--- config.mk ---
export PLATFORM = ihp-sg13g2
export DESIGN_NAME = unidade_controle
export DESIGN_NICKNAME = d
export VERILOG_FILES = /design/src/rtl/unidade_controle.sv
export SDC_FILE = /design/constraint.sdc
export NUM_CORES = 1
export LEC_CHECK = 0
export ABC_AREA = 1
export BUFFER_PORTS_ARGS = -buffer_cell sg13g2_buf_2
export CAP_MARGIN = 20
export CORE_AREA = 18 18 81 84
export CTS_BUF_LIST = sg13g2_buf_4
export DETAILED_ROUTE_END_ITERATION = 12
export DIE_AREA = 0 0 99 102
export PLACE_DENSITY = 0.63
export SYNTH_ARGS = -nofsm -noshare
export SYNTH_HDL_FRONTEND = slang
export SYNTH_SLANG_ARGS = --single-unit
--- constraint.sdc ---
create_clock -name clock -period 1.38 [get_ports clock]
set_input_delay 0.069 -clock clock [delete_from_list [all_inputs] [get_ports clock]]
set_output_delay 0.069 -clock clock [all_outputs]
set_load 0.01 [all_outputs]
--- src/rtl/unidade_controle.sv ---
// unidade_controle -- multicycle Moore control unit of the nRisc 8-bit core.
//
// Each instruction moves through fetch, decode, execute, memory and write-back
// states. Every strobe is decoded from the current state and the latched
// instruction `ir`. The only exception is the BEQ PC load, which is taken
// from `zero` in EXEC.
//
// Ports:
//   clock        system clock, all state updates on posedge
//   reset        asynchronous, active-high; state BUSCA, ir and counter cleared
//   instrucao    registered byte from the instruction bank, valid in ESPERA
//   zero         ALU equality flag, used only in EXEC for BEQ
//   pc_escreve   PC load enable
//   pc_fonte     next-PC select: 00 PC+1, 01 PC+1+sext(ir[2:0]), 10 {000,ir[4:0]}
//   alu_op       00 add, 01 sub
//   EscreveReg   register bank write enable
//   mem_para_reg write-back data comes from memory (LW)
//   imm_para_reg write-back data is zero-extended ir[2:0] (LI)
//   lerMem       data memory read enable
//   EscreverMem  data memory write enable
//   Encerra      halt, freezes the PC
//   estado       current state (debug)
//   ir           latched instruction
//   instr_ret    retired-instruction count (only with CONTADOR_INSTR_EN)
//
// Optional build macro: CONTADOR_INSTR_EN adds the 8-bit instr_ret counter.
module unidade_controle #(
    parameter int LARG_ESTADO = 3
) (
    input  logic                   clock,
    input  logic                   reset,
    input  logic [7:0]             instrucao,
    input  logic                   zero,
    output logic                   pc_escreve,
    output logic [1:0]             pc_fonte,
    output logic [1:0]             alu_op,
    output logic                   EscreveReg,
    output logic                   mem_para_reg,
    output logic                   imm_para_reg,
    output logic                   lerMem,
    output logic                   EscreverMem,
    output logic                   Encerra,
    output logic [LARG_ESTADO-1:0] estado,
    output logic [7:0]             ir
`ifdef CONTADOR_INSTR_EN
    ,
    output logic [7:0]             instr_ret
`endif
);

    typedef enum logic [2:0] {
        BUSCA   = 3'd0,
        ESPERA  = 3'd1,
        DECOD   = 3'd2,
        EXEC    = 3'd3,
        MEM     = 3'd4,
        ESCRITA = 3'd5,
        PARADO  = 3'd6
    } estado_t;

    localparam logic [2:0] OP_ADD  = 3'b000;
    localparam logic [2:0] OP_SUB  = 3'b001;
    localparam logic [2:0] OP_LW   = 3'b010;
    localparam logic [2:0] OP_SW   = 3'b011;
    localparam logic [2:0] OP_BEQ  = 3'b100;
    localparam logic [2:0] OP_JMP  = 3'b101;
    localparam logic [2:0] OP_LI   = 3'b110;
    localparam logic [2:0] OP_HALT = 3'b111;

    localparam logic [1:0] PC_MAIS_1 = 2'b00;
    localparam logic [1:0] PC_REL    = 2'b01;
    localparam logic [1:0] PC_ABS    = 2'b10;

    localparam logic [1:0] ALU_ADD = 2'b00;
    localparam logic [1:0] ALU_SUB = 2'b01;

    estado_t    atual, prox;
    logic [2:0] opcode;

    assign opcode = ir[7:5];
    assign estado = LARG_ESTADO'(atual);

    // State register
    always_ff @(posedge clock or posedge reset) begin
        if (reset) atual <= BUSCA;
        else       atual <= prox;
    end

    // The bank output is valid during ESPERA, so it is captured on the edge
    // that leaves ESPERA. Any X in it is kept as-is.
    always_ff @(posedge clock or posedge reset) begin
        if (reset)                 ir <= 8'h00;
        else if (atual == ESPERA)  ir <= instrucao;
    end

    // Next state and Moore outputs
    always_comb begin
        prox         = BUSCA;
        pc_escreve   = 1'b0;
        pc_fonte     = PC_MAIS_1;
        alu_op       = ALU_ADD;
        EscreveReg   = 1'b0;
        mem_para_reg = 1'b0;
        imm_para_reg = 1'b0;
        lerMem       = 1'b0;
        EscreverMem  = 1'b0;
        Encerra      = 1'b0;

        case (atual)
            BUSCA: prox = ESPERA;

            // PC advances while the bank output is being captured, so BEQ
            // later adds its offset to PC+1.
            ESPERA: begin
                prox       = DECOD;
                pc_escreve = 1'b1;
                pc_fonte   = PC_MAIS_1;
            end

            DECOD: begin
                case (opcode)
                    OP_LI:   prox = ESCRITA;
                    OP_HALT: prox = PARADO;
                    OP_JMP: begin
                        prox       = BUSCA;
                        pc_escreve = 1'b1;
                        pc_fonte   = PC_ABS;
                    end
                    default: prox = EXEC;
                endcase
            end

            EXEC: begin
                case (opcode)
                    OP_ADD: prox = ESCRITA;
                    OP_SUB: begin
                        prox   = ESCRITA;
                        alu_op = ALU_SUB;
                    end
                    OP_LW, OP_SW: prox = MEM;
                    OP_BEQ: begin
                        prox       = BUSCA;
                        alu_op     = ALU_SUB;
                        pc_escreve = zero;
                        pc_fonte   = PC_REL;
                    end
                    default: prox = BUSCA;
                endcase
            end

            MEM: begin
                if (opcode == OP_LW) begin
                    lerMem = 1'b1;
                    prox   = ESCRITA;
                end else if (opcode == OP_SW) begin
                    EscreverMem = 1'b1;
                    prox        = BUSCA;
                end else begin
                    prox = BUSCA;
                end
            end

            ESCRITA: begin
                prox         = BUSCA;
                EscreveReg   = 1'b1;
                mem_para_reg = (opcode == OP_LW);
                imm_para_reg = (opcode == OP_LI);
            end

            PARADO: begin
                prox    = PARADO;
                Encerra = 1'b1;
            end

            // Encoding 7 is never entered legally; fall back to a fetch.
            default: prox = BUSCA;
        endcase
    end

`ifdef CONTADOR_INSTR_EN
    // An instruction retires when a working state hands control back to
    // BUSCA. HALT never does, and recovery from encoding 7 is not counted.
    logic retira;

    assign retira = (prox == BUSCA) &&
                    ((atual == DECOD) || (atual == EXEC) ||
                     (atual == MEM)   || (atual == ESCRITA));

    always_ff @(posedge clock or posedge reset) begin
        if (reset)       instr_ret <= 8'h00;
        else if (retira) instr_ret <= instr_ret + 8'h01;
    end
`endif

endmodule

* After elaboration in Yosys (flattened, before gate mapping) *
Cells that the tools add are included.

word-level totals
  register bits after elaboration = 11
  bits of input ports = 11
  output and inout bits = 22
  word-level logic and storage cells = 41

cells by class
  equality and inequality tests = 13
  multiplexer cells = 21
  reductions and logical operators = 5

operators by type and width
  kind                                           count
  == test 3 bit, second input constant           7
  one-hot mux 3 bit (6 select lines)             1
  2-to-1 mux 1 bit                               14
  == test 3 x 2 -> 1 bit, second input constant  4
  one-hot mux 3 bit (3 select lines)             1
  == test 3 x 1 -> 1 bit, second input constant  2
  zero test 3 bit                                2
  one-hot mux 3 bit (2 select lines)             1
  OR reduction 2 bit                             3
  one-hot mux 2 bit (2 select lines)             1
  2-to-1 mux 3 bit                               1
  one-hot mux 1 bit (3 select lines)             1
  2-to-1 mux 2 bit                               1

* Logic depth before layout (Yosys ltp) *
Gate-level depths: netlist of run 1.

  depth after elaboration = 4
  depth in mapped cells = 6
  depth with buffers taken out = 5

* Worst setup path after synthesis of run 1 *
Ideal clock, no wire load.

  path type = reg-to-reg
  start point = register atual[2] (netlist: estado[2])
  end point = register ir[5]
  setup time = 0.127 ns
  arrival time = 0.627 ns
  data required time = 1.253 ns
  slack = 0.627 ns
  stages on the path, launching flop included = 7
  path buffers = 2
  period minus slack after synthesis = 0.753 ns
  cell sequence = dfrbpq_1 > inv_4 > and3_1 > buf_8 > buf_16 > nand2_2 > o21ai_1

between the ends
  word-level cells in the longest chain between the ends = 1

ends and longest elaborated chain
  what                      RTL line  RTL
  start: declaration        77        estado_t atual, prox;
  start signal: assignment  86        else atual <= prox;
  == test 3 x 1 -> 1 bit    93        else if (atual == ESPERA) ir <= instrucao;
  end signal: assignment    93
  end: declaration          44        output logic [7:0] ir

No other way between the ends.
A chain may end at the register's enable or synchronous reset.

* Final worst setup path of run 1 *
  start point = register atual[2] (netlist: estado[2])
  end point = output port pc_escreve

between the ends
  word-level cells in the longest chain between the ends = 2
  elaborated cells between the ends (all ways) = 4
  those cells by class = eq/ne: 3; mux: 1

ends and longest elaborated chain
  what                                                                     RTL line  RTL
  == test 3 x 2 -> 1 bit / == test 3 x 1 -> 1 bit (equally long branches)  109       case (atual)
  one-hot mux 1 bit (3 select lines) (*)                                   109
  end: declaration                                                         34        output logic pc_escreve,

Every way passes the cells marked *; elsewhere a longest branch is shown, timed or not.

==> run summary, run 1 <==
status = finished clean
DR WL Metal4 = 38 um
hold_buf cts = 0
DP HPWL = 2144 um
worst hold slack = 0.05213 ns
Vias/cell = 4.810
gr ovfl total = 0
Port Buffers = 31
Final WS setup = 0.2839 ns
CP endpoint kind = primary output
Critical Path RT = 1.31 ns
Seq/Total Area, Yosys = 45.69%
largest net degree at the start of global routing = 9
Root Buffer = buf_4
P_leak = 0.1602 uW
worst slew pin tran = 0.2331 ns
DR vias = 582
WP data arrival = 1.03 ns
RSZ-0062 raised after global routing = false
Post-Syn Instances = 86
flop2flop setup slack = 0.43 ns
post-route minimum period = 1.096 ns
CP max stage delay = 0.25 ns
routed len/inst = 20.81 um
crit path cell chain = inv_4 -> and3_1 -> buf_1 -> a21oi_1 -> nand2_1 -> buf_2
Setup TNS = 0 ns
CP max FO = 7
Critical path origin = estado[2]
first-pass GRT wire length = 3960 um
diode count = 0
family with the most delay on the worst path = buffers and inverters
Worst Hold Class = input port to flop
initial antenna violation count = 0
initial detailed-routing violation count = 36
CP max stage cell = dfrbpq_1
Well Taps = 0
syn_area_per_cell = 13.71 um^2
GRT Util Overall = 3.661%
# setup viols final = 0
CP Class = flop to primary output
chip height = 102 um
Reg clk slew, reported paths = 0.05 ns
flops & latches, synth = 11
Post-CTS Setup Bufs = 0
Skew-Pair Late Insertion Delay = 0.17 ns
Syn Nets = 97
pre-CTS setup slack = 0.4448 ns
area of the core = 0.004010 mm^2
Metal3 WL = 1164 um
skew final = 0.005753 ns
CTS Sinks = 11
CTS buffer count = 3
CTS tree = built
fmax = 0.9123 GHz
synth unique cells = 19
Worst Path Buf+Inv = 3
H-tree Lvls = 1
proportion of layout cells with a drive suffix above 1 = 31.40%
CP Capture Point = pc_escreve
post-CTS sizing = 0
Die Wd = 99 um
fin crit share = 79.43%
max cap viols = 0
R2R Path Start = estado[2]
Hold Vio Cnt, Final = 0
Critical R2R Capture = ir[2]
max-fanout violation count = 0
wl on Metal2 = 1315 um
final wirelength = 2518 um
vias in the first global route = 617
CP Depth = 6
Worst slew margin = 90.70%
Syn-to-layout area delta = 23.38%
Worst VDD drop = 6.271 mV
Final Max Slew Viols = 0
Final Util = 36.29%
starting density of the core = 29.41%
synth warn = 1
DRC viols = 0
row count = 17
NumNets Final = 133
Die ar. = 0.01010 mm^2
area of the mapped netlist = 0.001179 mm^2
Final ANT Viol Nets = 0
Reg2Reg Depth = 5
Max Buffers Root-to-Sink = 2
Detailed Routing Iterations Pass 1 = 4
Total Power = 1417 uW
gp weighted congestion = 0.5338
critical path launch point type = flop
Pwr per Cell Area = 973.5 mW/mm^2
Ports = 33
[synthesized netlist by cell type]
library cell / number / area, um^2
a21oi_1: 2 / 18.14
and2_1: 1 / 9.072
dfrbpq_1: 11 / 538.9
o21ai_1: 8 / 72.58
nor2_1: 6 / 43.55
nand3_1: 6 / 54.43
and3_1: 1 / 12.70
inv_4: 2 / 21.77
buf_1: 1 / 7.258
nand2_2: 1 / 10.89
buf_8: 1 / 23.59
nand2_1: 24 / 174.2
nor2_2: 1 / 10.89
nor2b_1: 1 / 9.072
buf_16: 1 / 45.36
inv_1: 12 / 65.32
nor3_1: 5 / 45.36
or2_1: 1 / 9.072
tielo: 1 / 7.258
[layout make-up]
| class | count | area, um^2 |
|---|---|---|
| clock buffer | 3 | 43.55 |
| clock inverter | 1 | 5.443 |
| fill | 294 | 2555 |
| inverter | 14 | 87.09 |
| multi-input combinational | 57 | 469.9 |
| sequential | 11 | 538.9 |
| tie | 1 | 7.258 |
| timing repair buffer | 34 | 303.0 |
[routing by layer]
layer	up-vias	share of wire, %	track usage [%]
Metal4	0	1.5	0
Metal2	226	52	8.369
Metal5	-	0	0
Metal1	348	-	-
Metal3	8	46	6.429
[worst register-to-register path: stages (launching register included)]
cell and delay, ns:
dfrbpq_1 0.25, inv_4 0.05, and3_1 0.21, buf_1 0.18, nand2_1 0.08, o21ai_1 0.05
[state kept, by name, summed over array words and instances (netlist names)]
name,flops
estado,3
ir,8
[cells in the final DEF (no fill, tap or decap)]
cell / instances
inv_4: 2
nor2_1: 6
buf_2: 31
nor2_2: 1
nand3_1: 6
tielo: 1
buf_1: 3
nand2_1: 24
a21oi_1: 2
dfrbpq_1: 11
and3_1: 1
o21ai_1: 8
nor2b_1: 1
nand2_2: 1
inv_1: 13
nor3_1: 5
and2_1: 1
buf_4: 3
or2_1: 1
[logic make-up (layout without fill, tap and decap cells)]
kind of cell           Yosys count  count (layout)  share of synthesized area (%)
buffers and inverters           17              52                          13.85
AOI/OAI and AO/OA               10              10                          7.692
other                            1               1                         0.6154
DFF                             11              11                          45.69
and+or+nand+nor                 47              47                          32.15
[worst min-delay path by stage]
| stage | from | endpoint | slack (ns) | cells past startpoint |
|---|---|---|---|---|
| floorplan | instrucao[5] | ir[5] | 0.16 | 2 |
| CTS | instrucao[5] | ir[5] | 0.05 | 3 |
| finish | instrucao[5] | ir[5] | 0.05 | 3 |
| global route | instrucao[5] | ir[5] | 0.06 | 3 |
| detailed placement | instrucao[5] | ir[5] | 0.23 | 3 |
| global placement | instrucao[5] | ir[5] | 0.24 | 3 |
[power by group]
part / internal (uW) / switching (uW) / total, uW
sequential: 646 / 101 / 747
clock: 82.1 / 69.6 / 152
combinational: 219 / 298 / 518
total: 948 / 469 / 1420
[stage by stage]
step                      instances  instance area [um^2]
after floorplan                  86                  1179
after global placement          117                  1406
after detailed placement        117                  1406
after CTS                       121                  1455
after global routing            121                  1455
final                           121                  1455
(Power assumes the default switching activity.)
==> inputs of run 2 (changes only) <==
--- a/config.mk
+++ b/config.mk
@@ -12,7 +12,7 @@
 export CTS_BUF_LIST = sg13g2_buf_4
 export DETAILED_ROUTE_END_ITERATION = 12
 export DIE_AREA = 0 0 99 102
-export PLACE_DENSITY = 0.63
+export PLACE_DENSITY = 0.66
 export SYNTH_ARGS = -nofsm -noshare
 export SYNTH_HDL_FRONTEND = slang
 export SYNTH_SLANG_ARGS = --single-unit
==> constraint.sdc (replaced) <==
create_clock -name clock -period 1 [get_ports clock]
set_input_delay 0.05 -clock clock [delete_from_list [all_inputs] [get_ports clock]]
set_output_delay 0.05 -clock clock [all_outputs]
set_load 0.01 [all_outputs]
==> run 2 against run 1 <==
Against the previous run:
- via count up 8.4%
- largest cell class unchanged
- first-iteration DRC count up 33%
- combinational power up 46%
- register-to-register slack worse by 0.32 ns
- non-clock buffer count up 1
- cell count up 0.83%
- count of clock-buffer cells in the layout unchanged
- worst setup slack worse by 0.24 ns
- utilization up 0.95 points
- sequential share of layout area down 0.34 points
- global-route usage up 0.28 points
==> run summary, run 2 (synthesized netlist as in run 1, its figures left out) <==
Worst VDD drop = 10.20 mV
starting density of the core = 29.41%
critical path launch point type = flop
fmax = 1.048 GHz
crit path cell chain = nand2_1 -> nor2b_2 -> nand3_1 -> nand2_1 -> buf_2
Reg2Reg Depth = 4
vias in the first global route = 651
fin crit share = 95.46%
Die Wd = 99 um
family with the most delay on the worst path = simple AND/OR/NAND/NOR gates
H-tree Lvls = 1
Skew-Pair Late Insertion Delay = 0.17 ns
diode count = 0
switching pwr = 685.5 uW
proportion of layout cells with a drive suffix above 1 = 39.34%
worst hold slack = 0.03739 ns
Largest register FFs = 8
Reg clk slew, reported paths = 0.05 ns
largest net degree at the start of global routing = 9
Worst slew margin = 91.59%
Final Instance Area = 0.001493 mm^2
max-fanout violation count = 0
CP Class = flop to primary output
Critical path origin = estado[0]
sequential fraction of design power = 52.1%
hold_buf cts = 0
Post-CTS Setup Bufs = 0
commonest non-fill, non-tap cells in the layout = buf_2 (32), nand2_1 (24), inv_1 (12), o21ai_1 (8)
Hold Vio Cnt, Final = 0
RSZ-0062 raised after global routing = true
Port Buffers = 31
Min-Delay Endpoint = ir[2]
CP endpoint kind = primary output
status = finished clean
GRT Util Overall = 3.942%
CTS tree = built
CTS Sinks = 11
WP data arrival = 0.90 ns
Total Power = 2028 uW
register with the most flip-flops = ir
CP max FO = 8
Final Max Slew Viols = 0
Worst Hold Class = input port to flop
Max Buffers Root-to-Sink = 2
Pwr per Cell Area = 1358 mW/mm^2
DP Area = 0.001413 mm^2
Syn-to-layout area delta = 26.62%
internal power = 1343 uW
initial antenna violation count = 0
Clock power frac = 10.7%
post-route minimum period = 0.9546 ns
Cells on Worst Hold Path = 3
skew final = 0.004259 ns
Well Taps = 0
Die ar. = 0.01010 mm^2
DP HPWL = 2216 um
Ports = 33
Critical R2R Capture = ir[7]
R2R Path Start = estado[0]
most used cell, CP = nand2_1
chip height = 102 um
CP max stage delay = 0.24 ns
final wirelength = 2726 um
CP max stage cell = dfrbpq_2
max cap viols = 0
DR vias = 631
CTS buffer count = 3
combinational share of power = 37.2%
P_leak = 0.1591 uW
Critical Path RT = 0.95 ns
Worst Path Buf+Inv = 1
initial detailed-routing violation count = 48
DRC viols = 0
gr ovfl total = 0
NumNets Final = 134
gp weighted congestion = 0.5471
Net Sw Frac = 33.80%
first-pass GRT wire length = 4269 um
# setup viols final = 0
Root Buffer = buf_4
Detailed Routing Iterations Pass 1 = 4
row count = 17
Vias/cell = 5.172
Final ANT Viol Nets = 0
area of the core = 0.004010 mm^2
leading cell type in the layout, fill and taps excluded = buf_2
flop2flop setup slack = 0.11 ns
routed len/inst = 22.34 um
worst slew pin tran = 0.2109 ns
HP Start = instrucao[2]
run 2: changes by cell type in the layout (fill, tap and decap cells not counted), sizes merged:
cell  previous run  this run
buf             37        38
run 2: area by class of cell:
cell class / count / area [um^2]
fillers: 286 / 2517
flip-flops and latches: 11 / 547.9
multi-input cells: 57 / 488.1
repair buffers: 35 / 312.1
inverters: 14 / 88.91
clock buffers: 3 / 43.55
tie cells: 1 / 7.258
clock inverters: 1 / 5.443
run 2: power groups by stage:
stage	clock (uW)	combinational, uW	sequential [uW]
floorplan	0	508	1050
global placement	0	727	1030
detailed placement	0	737	1050
CTS	222	749	1050
global route	242	847	1080
finish	216	754	1060
run 2: worst max path at each step:
stage,to,cells after the start
final,pc_escreve,5
after global routing,pc_escreve,6
after CTS,imm_para_reg,4
after detailed placement,ir[7],4
after global placement,ir[6],4
after floorplan,ir[5],6
run 2: per-layer routing:
layer	GRT usage (%)	up-vias	routed length, um
Metal1	-	344	-
Metal2	11.28	285	1626
Metal3	5.128	2	1097
Metal4	0	0	2
Metal5	0	-	0
run 2: worst min-delay path: stages:
cell and delay [ns]:
buf_2 0.06, nand2_1 0.04, o21ai_1 0.04
run 2: per-stage QoR:
stage / utilization [%] / setup TNS [ns] / worst slack, ns / std cells
floorplan: - / 0 / 0.2469 / 86
global placement: 35.25 / 0 / 0.1291 / 118
detailed placement: 35.25 / 0 / 0.08761 / 118
CTS: 36.79 / 0 / 0.01881 / 122
global route: 37.24 / -0.04225 / -0.04225 / 122
finish: 37.24 / 0 / 0.04542 / 122
run 2: what timing repair did:
action                                  in CTS  in global routing
hold endpoints to repair                     0                  0
resized for setup                            4                  6
endpoints found under the setup margin       1                  5
==> inputs of run 3 (changes only) <==
--- a/config.mk
+++ b/config.mk
@@ -5,14 +5,13 @@
 export SDC_FILE = /design/constraint.sdc
 export NUM_CORES = 1
 export LEC_CHECK = 0
-export ABC_AREA = 1
 export BUFFER_PORTS_ARGS = -buffer_cell sg13g2_buf_2
 export CAP_MARGIN = 20
 export CORE_AREA = 18 18 81 84
 export CTS_BUF_LIST = sg13g2_buf_4
 export DETAILED_ROUTE_END_ITERATION = 12
 export DIE_AREA = 0 0 99 102
-export PLACE_DENSITY = 0.66
+export PLACE_DENSITY = 0.64
 export SYNTH_ARGS = -nofsm -noshare
 export SYNTH_HDL_FRONTEND = slang
 export SYNTH_SLANG_ARGS = --single-unit
==> run 3 against run 2 <==
Against the previous run:
- clock power down 6%
- via count down 9.8%
- count of clock-buffer cells in the layout unchanged
- first-iteration DRC count down 31%
- global-route usage down 0.17 points
- fmax down 0.68%
- critical endpoint unchanged
==> run summary, run 3 <==
Detailed Routing Iterations Pass 1 = 3
P_leak = 0.1590 uW
Worst VDD drop = 5.831 mV
Largest register FFs = 8
flops & latches, synth = 11
final wirelength = 2776 um
Final Util = 38.82%
Root Buffer = buf_4
area of the core = 0.004010 mm^2
Vias/cell = 5.126
Total Power = 2285 uW
CP max stage cell = dfrbpq_1
Pwr per Cell Area = 1468 mW/mm^2
largest net degree at the start of global routing = 9
starting density of the core = 28.24%
commonest cells in the netlist = dfrbpq_1 (11), mux2_1 (8), inv_1 (6)
largest area contributor in the netlist = dfrbpq_1
Final Max Slew Viols = 0
Fillers = 268
first-pass GRT wire length = 4104 um
Syn-to-layout area delta = 37.50%
status = finished clean
share of the synthesized area in the top cell type = 47.60%
fin crit share = 96.11%
Max Buffers Root-to-Sink = 2
worst slew pin tran = 0.2352 ns
CP Class = flop to primary output
synth unique cells = 23
RSZ-0062 raised after global routing = true
Ports = 33
DR vias = 569
skew final = 0.006114 ns
critical path launch point type = flop
Hold Vio Cnt, Final = 0
Post-Syn Instances = 66
vias in the first global route = 597
flop2flop setup slack = 0.05 ns
CTS Sinks = 11
H-tree Lvls = 1
Post-synth top flop = dfrbpq_1
proportion of layout cells with a drive suffix above 1 = 42.34%
Reg clk slew, reported paths = 0.05 ns
syn_area_per_cell = 17.15 um^2
Syn Nets = 77
Die ar. = 0.01010 mm^2
Worst slew margin = 90.62%
family with the most delay on the worst path = buffers and inverters
CP max FO = 8
gp weighted congestion = 0.5293
most frequent cell after synthesis = dfrbpq_1
gr ovfl total = 0
commonest non-fill, non-tap cells in the layout = buf_2 (32), buf_1 (12), mux2_1 (8), inv_1 (7), dfrbpq_1 (7)
WP data arrival = 0.91 ns
post-route minimum period = 0.9611 ns
area of the mapped netlist = 0.001132 mm^2
Die Wd = 99 um
CP max stage delay = 0.22 ns
# setup viols final = 0
Worst Path Buf+Inv = 2
leading cell type in the layout, fill and taps excluded = buf_2
CP endpoint kind = primary output
max cap viols = 0
register with the most flip-flops = ir
max-fanout violation count = 0
initial detailed-routing violation count = 33
DRC viols = 0
initial antenna violation count = 0
CTS tree = built
Critical Path RT = 0.95 ns
Port Buffers = 31
diode count = 0
DP HPWL = 2265 um
synth warn = 1
Final ANT Viol Nets = 0
crit path cell chain = buf_4 -> nand2_1 -> mux2_2 -> o21ai_1 -> buf_2
routed len/inst = 25.01 um
chip height = 102 um
Skew-Pair Late Insertion Delay = 0.17 ns
row count = 17
GRT Util Overall = 3.776%
Worst Hold Class = input port to flop
NumNets Final = 123
Well Taps = 0
fmax = 1.040 GHz
Seq/Total Area, Yosys = 47.60%
hold_buf cts = 0
synth top area cells = dfrbpq_1 (48%), mux2_1 (13%), nand3_1 (4.0%)
CTS buffer count = 3
-- run 3: logic make-up (layout without fill, tap and decap cells) --
| kind of cell | Yosys count | in the layout | synth area share, % |
|---|---|---|---|
| other | 1 | 1 | 0.6410 |
| buffers and inverters | 10 | 55 | 7.212 |
| flip-flops | 11 | 11 | 47.60 |
| AND/OR/NAND/NOR | 25 | 25 | 20.51 |
| AO/OA/AOI/OAI | 8 | 8 | 6.888 |
| XOR/XNOR | 2 | 2 | 2.564 |
| multiplexers | 9 | 9 | 14.58 |
-- run 3: what timing repair did --
action	4_1_cts	5_1_grt
cloned	0	0
pin swaps	1	4
setup buffers	0	7
endpoints found under the setup margin	6	7
resized for setup	3	8
-- run 3: power breakdown --
group | switching, uW | internal [uW] | total [uW]
registers | 165 | 911 | 1080
clock network | 90.6 | 113 | 204
logic | 461 | 544 | 1000
total | 717 | 1570 | 2280
-- run 3: per-stage QoR --
step | TNS [ns] | instance area [um^2] | hold slack (ns) | instances | setup slack, ns
after floorplan | 0 | 1132 | 0.1791 | 66 | 0.1127
after global routing | -0.04292 | 1557 | 0.06157 | 111 | -0.03045
after CTS | 0 | 1471 | 0.06672 | 104 | 0.01314
after global placement | 0 | 1415 | 0.2394 | 100 | 0.1112
after detailed placement | 0 | 1415 | 0.2409 | 100 | 0.07817
final | 0 | 1557 | 0.06737 | 111 | 0.03887
-- run 3: cell type report --
class	count	area, um^2	area share, %
Tie cell	1	7.258	0.4662
Clock inverter	1	5.443	0.3496
Sequential cell	11	546.1	35.08
Timing Repair Buffer	45	391.9	25.17
Multi-Input combinational cell	44	529.8	34.03
Clock buffer	3	43.55	2.797
Inverter	6	32.66	2.098
-- run 3: routing by layer --
| layer | wire length [um] | global-route usage (%) |
|---|---|---|
| Metal4 | 5 | 0 |
| Metal3 | 1493 | 6.912 |
| Metal5 | 0 | 0 |
| Metal2 | 1278 | 8.275 |
-- run 3: final timing paths --
| check | start | cells after the start | endpoint |
|---|---|---|---|
| max | estado[0] | 5 | pc_escreve |
| min | instrucao[4] | 2 | ir[4] |
| max reg2reg | estado[0] | 3 | ir[3] |
| min reg2reg | ir[4] | 1 | ir[4] |
| max in group asynchronous | reset | 3 | ir[4] |
| min in group asynchronous | reset | 2 | estado[2] |
